==> src/rtl/pipe_stage.sv <==
// Valid/ready pipeline register carrying a PC + instruction pair with flush.
// Define PIPE_STAGE_SKID_EN for the two-entry build with a registered in_ready.
module pipe_stage #(
    parameter int                 PC_W      = 32,
    parameter int                 INSTR_W   = 32,
    parameter logic [INSTR_W-1:0] NOP_INSTR = '0
) (
    input  logic               clk,
    input  logic               rst,
    input  logic               flush,
    input  logic               in_valid,
    output logic               in_ready,
    input  logic [PC_W-1:0]    in_pc,
    input  logic [INSTR_W-1:0] in_instr,
    output logic               out_valid,
    input  logic               out_ready,
    output logic [PC_W-1:0]    out_pc,
    output logic [INSTR_W-1:0] out_instr,
    output logic [1:0]         occ
);

    logic               main_valid_q, main_valid_d;
    logic [PC_W-1:0]    main_pc_q, main_pc_d;
    logic [INSTR_W-1:0] main_instr_q, main_instr_d;
    logic               in_xfer;
    logic               out_xfer;

    assign in_xfer  = in_valid && in_ready && !flush;
    assign out_xfer = main_valid_q && out_ready;

    // Data fields are masked when empty so stale payloads never leak out.
    assign out_valid = main_valid_q;
    assign out_pc    = main_valid_q ? main_pc_q : '0;
    assign out_instr = main_valid_q ? main_instr_q : NOP_INSTR;

`ifdef PIPE_STAGE_SKID_EN
    logic               skid_valid_q, skid_valid_d;
    logic [PC_W-1:0]    skid_pc_q, skid_pc_d;
    logic [INSTR_W-1:0] skid_instr_q, skid_instr_d;
    logic               in_ready_q;

    always_comb begin
        main_valid_d = main_valid_q;
        main_pc_d    = main_pc_q;
        main_instr_d = main_instr_q;
        skid_valid_d = skid_valid_q;
        skid_pc_d    = skid_pc_q;
        skid_instr_d = skid_instr_q;
        if (flush) begin
            main_valid_d = 1'b0;
            skid_valid_d = 1'b0;
        end else if (out_xfer) begin
            // in_ready is low whenever the skid is full, so no arrival can collide here
            if (skid_valid_q) begin
                main_valid_d = 1'b1;
                main_pc_d    = skid_pc_q;
                main_instr_d = skid_instr_q;
                skid_valid_d = 1'b0;
            end else begin
                main_valid_d = in_xfer;
                main_pc_d    = in_pc;
                main_instr_d = in_instr;
            end
        end else if (in_xfer) begin
            if (!main_valid_q) begin
                main_valid_d = 1'b1;
                main_pc_d    = in_pc;
                main_instr_d = in_instr;
            end else begin
                skid_valid_d = 1'b1;
                skid_pc_d    = in_pc;
                skid_instr_d = in_instr;
            end
        end
    end

    always_ff @(posedge clk) begin
        if (rst) begin
            main_valid_q <= 1'b0;
            skid_valid_q <= 1'b0;
            in_ready_q   <= 1'b1;
        end else begin
            main_valid_q <= main_valid_d;
            skid_valid_q <= skid_valid_d;
            in_ready_q   <= !skid_valid_d;
        end
    end

    always_ff @(posedge clk) begin
        main_pc_q    <= main_pc_d;
        main_instr_q <= main_instr_d;
        skid_pc_q    <= skid_pc_d;
        skid_instr_q <= skid_instr_d;
    end

    assign in_ready = in_ready_q;
    assign occ      = {1'b0, main_valid_q} + {1'b0, skid_valid_q};
`else
    always_comb begin
        main_valid_d = main_valid_q;
        main_pc_d    = main_pc_q;
        main_instr_d = main_instr_q;
        if (flush) begin
            main_valid_d = 1'b0;
        end else if (in_xfer) begin
            main_valid_d = 1'b1;
            main_pc_d    = in_pc;
            main_instr_d = in_instr;
        end else if (out_xfer) begin
            main_valid_d = 1'b0;
        end
    end

    always_ff @(posedge clk) begin
        if (rst) begin
            main_valid_q <= 1'b0;
        end else begin
            main_valid_q <= main_valid_d;
        end
    end

    always_ff @(posedge clk) begin
        main_pc_q    <= main_pc_d;
        main_instr_q <= main_instr_d;
    end

    assign in_ready = !main_valid_q || out_ready;
    assign occ      = {1'b0, main_valid_q};
`endif

endmodule

==> config.mk <==
export PLATFORM = ihp-sg13g2
export DESIGN_NAME = pipe_stage
export DESIGN_NICKNAME = d
export VERILOG_FILES = /design/src/rtl/pipe_stage.sv
export SDC_FILE = /design/constraint.sdc
export NUM_CORES = 1
export LEC_CHECK = 0
export ABC_AREA = 1
export BUFFER_PORTS_ARGS = -buffer_cell sg13g2_buf_2
export CORE_ASPECT_RATIO = 0.6
export CORE_UTILIZATION = 47
export CTS_CLUSTER_SIZE = 7
export DETAILED_ROUTE_END_ITERATION = 6
export PLACE_DENSITY = 0.85
export SLEW_MARGIN = 40
export SYNTH_ARGS = -nofsm -noshare
export SYNTH_HDL_FRONTEND = slang
export SYNTH_SLANG_ARGS = --single-unit
export TNS_END_PERCENT = 1
==> constraint.sdc <==
create_clock -name clk -period 0.8 [get_ports clk]
set_input_delay 0.16 -clock clk [delete_from_list [all_inputs] [get_ports clk]]
set_output_delay 0.16 -clock clk [all_outputs]
set_load 0.03 [all_outputs]
==> results.yml, run 1 <==
run_status:
  outcome: "finished, violations left"
  violations: "fanout limit, setup timing"
die:
  die_w_um: 189
  tapCellCount: 0
  dieArea_um2: 24000
  num_io_pins: 137
  die_y_um: 127
  num_rows: 24
  start_util_pct: 48.0
  coreArea_um2: 13900
placement:
  place_hpwl_um: 11700
  portBuffers: 135
  dp_cells: 650
  gp_congestion: 0.558
timing:
  tightest_slew_ns: 0.165
  setup_viol: 130
  slew_headroom_pct: 93.4
  postLayoutSetupSlackWorst_ns: -0.245
  fin_crit_sh_pct: 131
  drv_fanout: 1
  fmaxAchievable_mhz: 957
  fin_skew_ns: 0.00713
  drv_slew: 0
  period_minus_slack_ns: 1.04
  hold_violations: 0
  rsz0062_at_grt: "true"
routing:
  wirelength_metal2_um: 9460
  drt_iter0_markers: 195
  vias: 3260
  drcViolationCount: 0
  metal4_wirelength_um: 384
  wl_metal3_um: 6540
  wl_per_cell_um: 23.9
  drtPass1Iterations: 5
  vias_per_cell: 4.75
  drt-total-wl_um: 16400
  ant_nets: 0
global_routing:
  grt-ovfl-total: 0
  grt_pass1_wl_um: 24900
  grt_pass1_vias: 3563
  gr-usage-all-layers_pct: 9.26
  grt_start_max_net_pins: 17
  antenna_found_initial: 0
power:
  power_leakage_uw: 0.325
  power.total_uw: 10800
  peakVddDrop_uv: 24000
  p_per_area_nw_per_um2: 984
worst_hold_path:
  whs_path_depth: 3
  hold_start: "in_instr[2]"
  hp-class: "in -> reg"
  whs_endpoint: "main_instr_q[2]"
synthesis:
  yosysSeqAreaShare_pct: 47.8
  avgSynthCellArea_um2: 15.7
  netlist_instances: 424
  yosys_register_bits: 65
  synth_cell_types: 16
  syn_area_um2: 6660
  yosysWarningCount: 1
critical_path:
  worst-path-buf-inv: 4
  r2r-end: "main_instr_q[26]"
  regToRegSetupSlack_ns: -0.12
  cp-start-kind: "register"
  worstPathArrival_ns: 0.88
  critPathTopFamily: "buffers and inverters"
  crit_slowest_cell: "dfrbpq_2"
  cpPeakStageDelay_ns: 0.22
  reg2reg_depth: 6
  crit_type: "reg -> out"
  critPathRequiredTime_ns: 0.64
  cp_max_fo: 8
  r2r_start: "out_valid"
  cp_common_cell: "buf_16"
  worstPathCellList: "buf_16 > buf_16 > nand2_2 > inv_2 > buf_8"
  crit_path_end_kind: "output port"
clock_tree:
  root_buffer: "buf_8"
  cts_sinks: 65
  clockBufferDepth: 2
  path_clk_slew_ns: 0.03
  cts_made_buffers: 17
  clk_latency_ns: 0.29
  cts_tree: "done"
  htreeDepth: 4
finish:
  layout_commonest_cell: "nand2_2"
  drive_gt1_share_pct: 66.3
  n_fill_cell: 539
  antennaDiodeCount: 0
  layout_common_cells: "181 x nand2_2, 90 x buf_8, 88 x buf_2"
  syn2layout_area_growth_pct: 65.2
  instances_no_fill: 686
  nNetsFinal: 742
job:
  cap_violations: 0
[metal layers]
layer | GRT usage [%] | part of all wire [%]
Metal5 | 0 | 0
Metal4 | 0.331 | 2.3
Metal3 | 13.6 | 40
Metal2 | 24.7 | 58
[timing repair]
item	4_1_cts	5_1_grt
gates resized for setup	289	16
hold buffers	1	1
setup buffers	2	0
pin swaps	3	6
setup endpoints to repair	114	131
endpoints found under the hold margin	1	1
[cells in the mapped netlist]
| master | number | area share [%] |
|---|---|---|
| nand2_2 | 122 | 20 |
| nand2_1 | 72 | 7.8 |
| dfrbpq_1 | 65 | 48 |
| inv_1 | 64 | 5.2 |
| nand3_1 | 64 | 8.7 |
| buf_8 | 9 | 3.2 |
| buf_2 | 7 | 0.95 |
| buf_16 | 6 | 4.1 |
| buf_4 | 5 | 1.1 |
| buf_1 | 3 | 0.33 |
| inv_2 | 2 | 0.22 |
| a21oi_1 | 1 | 0.14 |
| nor2_2 | 1 | 0.16 |
| nor3_1 | 1 | 0.14 |
| tiehi | 1 | 0.11 |
| tielo | 1 | 0.11 |
[metrics by stage]
stage | hold WS, ns | setup TNS, ns | util, % | area (um^2) | setup WS [ns]
2_1_floorplan | 0.218 | -0.652 | - | 7130 | -0.0133
3_3_place_gp | 0.275 | -2.24 | 60.3 | 8370 | -0.0655
3_5_place_dp | 0.278 | -3.30 | 60.3 | 8370 | -0.0838
4_1_cts | 0.00483 | -21.41 | 78.5 | 10900 | -0.261
5_1_grt | 0.0273 | -27.40 | 79.2 | 11000 | -0.315
6_report | 0.0518 | -19.99 | 79.2 | 11000 | -0.245
[tightest hold or removal path, delay by kind of cell]
family | cells | cell delay, ns
and+or+nand+nor | 2 | 0.09
buffers and inverters | 1 | 0.06
[cell families (layout without fill, tap and decap cells)]
| group | after synthesis | after routing | share of synthesized area [%] |
|---|---|---|---|
| simple gates | 260 | 260 | 36.8 |
| buf+inv | 96 | 294 | 15.1 |
| flops | 65 | 65 | 47.8 |
| other cells | 2 | 66 | 0.218 |
| compound gates | 1 | 1 | 0.136 |
[how the worst max path moves through the flow]
stage,end,startpoint,cells after the start,slack [ns]
after global placement,main_instr_q[25],in_valid,7,-0.07
after CTS,out_instr[23],out_valid,5,-0.26
after floorplan,out_instr[10],out_valid,4,-0.01
after global routing,out_instr[2],out_valid,5,-0.31
after detailed placement,main_instr_q[18],out_ready,8,-0.08
final,out_instr[17],out_valid,5,-0.24
[power breakdown]
group / internal, uW / switching (uW)
Sequential: 4910 / 246
Combinational: 722 / 642
Clock: 3040 / 1260
[area by class of cell]
type                       instances  area [um^2]  area share [%]
timing repair buffer             196         3360            30.5
tie                               66          479            4.35
inverter                          66          479            4.35
sequential                        65         3190            28.9
clock inverter                    15         81.6           0.742
multi-input combinational        261         2670            24.3
clock buffer                      17          749            6.81
[sequential cells by signal, indices dropped and copies added, names as in the netlist]
register      flops
main_pc_q        32
out_valid         1
main_instr_q     32
No activity file was read; power rests on OpenSTA's default activity.
==> inputs of run 2 (changes only) <==
==> constraint.sdc (replaced) <==
create_clock -name clk -period 0.8 [get_ports clk]
set_input_delay 0.08 -clock clk [delete_from_list [all_inputs] [get_ports clk]]
set_output_delay 0.08 -clock clk [all_outputs]
set_load 0.03 [all_outputs]
==> run 2 against run 1 <==
The flow still finishes with violations (fanout limit, setup timing). Clock power about the same. Highest routed layer unchanged. Routed wire length grew 17%. Non-clock buffer count rose by 55. Clock skew down 0.0054 ns. Fmax increased by 5.2%. Die area unchanged. Core utilization rose by 7.8 points. First-iteration DRC count is 47% higher. Setup slack better by 0.052 ns. Largest power group unchanged. Critical path type unchanged.
==> results.yml, run 2 (synthesized netlist as in run 1, its figures left out) <==
die:
  num_io_pins: 137
  die_w_um: 189
  tapCellCount: 0
  dieArea_um2: 24000
  die_y_um: 127
  start_util_pct: 48.0
  coreArea_um2: 13900
  num_rows: 24
global_routing:
  grt_pass1_wl_um: 28500
  grt-ovfl-total: 0
  grt_start_max_net_pins: 17
  antenna_found_initial: 0
  grt_pass1_vias: 3898
  gr-usage-all-layers_pct: 10.8
critical_path:
  cp-start-kind: "register"
  worstPathCellList: "buf_16 > buf_8 > nand2_2 > inv_2 > buf_8"
  crit_slowest_cell: "dfrbpq_2"
  crit_type: "reg -> out"
  cp_common_cell: "buf_8"
  cp-startpoint: "out_valid"
  reg2reg_depth: 7
  worstPathArrival_ns: 0.91
  r2r-end: "main_pc_q[6]"
  worst-path-buf-inv: 4
  critPathRequiredTime_ns: 0.72
  cpPeakStageDelay_ns: 0.24
  cp_max_fo: 6
  regToRegSetupSlack_ns: -0.11
  r2r_start: "out_valid"
  critPathTopFamily: "buffers and inverters"
  crit_path_end_kind: "output port"
  cp_num_cells: 5
  crit_path_end: "out_pc[27]"
placement:
  place_area_um2: 8260
  place_hpwl_um: 11600
  portBuffers: 135
  gp_congestion: 0.565
  dpl_worst_slack_ns: -0.192
timing:
  fmaxAchievable_mhz: 1010
  drv_slew: 0
  hold_violations: 0
  rsz0062_at_grt: "true"
  setup_viol: 129
  tightest_slew_ns: 0.181
  fin_skew_ns: 0.00170
  slew_headroom_pct: 92.8
  postLayoutSetupSlackWorst_ns: -0.193
  fin_crit_sh_pct: 124
  tns_ns: -15.84
  period_minus_slack_ns: 0.993
  drv_fanout: 1
worst_hold_path:
  hp-class: "in -> reg"
clock_tree:
  cts_sinks: 65
  clockBufferDepth: 2
  cts_tree: "done"
  clk_latency_ns: 0.29
  htreeDepth: 4
  cts_made_buffers: 17
  root_buffer: "buf_8"
  path_clk_slew_ns: 0.03
power:
  p_int_uw: 8850
  power.total_uw: 11100
  p_sw_uw: 2210
  p_per_area_nw_per_um2: 916
  swShare_pct: 20.0
  comb_power_share_pct: 14.5
  power_leakage_uw: 0.291
  power_frac_seq_pct: 46.7
  peakVddDrop_uv: 7850
  clkPwrFrac_pct: 38.8
finish:
  fin_util_pct: 87.0
  layout_commonest_cell: "nand2_2"
  antennaDiodeCount: 0
  final_area_um2: 12100
  nNetsFinal: 797
  layout_common_cells: "188 x nand2_2, 86 x buf_8, 78 x buf_2"
  syn2layout_area_growth_pct: 81.4
  drive_gt1_share_pct: 61.1
  n_fill_cell: 410
run_status:
  violations: "fanout limit, setup timing"
  outcome: "finished, violations left"
job:
  cap_violations: 0
routing:
  drt_iter0_markers: 286
  ant_nets: 0
  drtPass1Iterations: 4
  wl_per_cell_um: 25.9
  vias: 3649
  drcViolationCount: 0
  vias_per_cell: 4.92
  drt-total-wl_um: 19200
run 2: changes by cell type in the layout (fill, tap and decap cells not counted):
cell	previous run	this run
nand2_2	181	188
buf_16	23	27
buf_4	5	6
nand2_1	13	6
buf_8	90	86
dlygate4sd3_1	2	66
buf_2	88	78
run 2: final cells by class:
class                      count  area [um^2]  share of cell area, %
clock buffer                  17          749                   6.20
clock inverter                15         81.6                  0.675
inverter                      66          479                   3.96
multi-input combinational    261         2700                   22.3
sequential                    65         3190                   26.4
tie                           66          479                   3.96
timing repair buffer         251         4410                   36.5
run 2: worst min path at each step:
stage                         start           end  slack [ns]  cells past startpoint
final                      in_pc[6]  main_pc_q[6]        0.01                      3
after global routing      out_ready     out_valid        0.02                      4
after CTS                  in_pc[6]  main_pc_q[6]       0.007                      3
after detailed placement        rst     out_valid        0.21                      2
after global placement          rst     out_valid        0.21                      2
after floorplan               flush     out_valid        0.14                      1
run 2: tightest hold or removal path: cells and delay by family:
kind / cells / cell delay, ns
buffers and inverters: 1 / 0.06
AND/OR/NAND/NOR: 2 / 0.12
run 2: power by group through the flow:
| stage | clock network, uW | registers (uW) | logic, uW |
|---|---|---|---|
| after floorplan | 0 | 5090 | 728 |
| after global placement | 0 | 5130 | 953 |
| after detailed placement | 0 | 5140 | 989 |
| after CTS | 4320 | 5150 | 1530 |
| after global routing | 4480 | 5210 | 1700 |
| final | 4290 | 5170 | 1600 |
run 2: repair_timing:
action | CTS | global route
hold buffers | 66 | 0
pin swaps | 1 | 0
hold endpoints to repair | 64 | 0
setup endpoints to repair | 93 | 131
setup buffers | 3 | 0
resized for setup | 306 | 17
run 2: per-stage QoR:
stage,cells,hold WS (ns)
after floorplan,488,0.138
after global placement,637,0.207
after detailed placement,640,0.215
after CTS,741,0.00656
after global routing,741,0.0187
final,741,0.0132
run 2: layer usage:
layer	wire length [um]	vias up	track usage, %	part of all wire, %
Metal5	0	-	0	0
Metal4	458	0	0.0195	2.4
Metal3	7500	81	14.9	39
Metal2	11300	1691	30.4	59
Metal1	-	1877	-	-
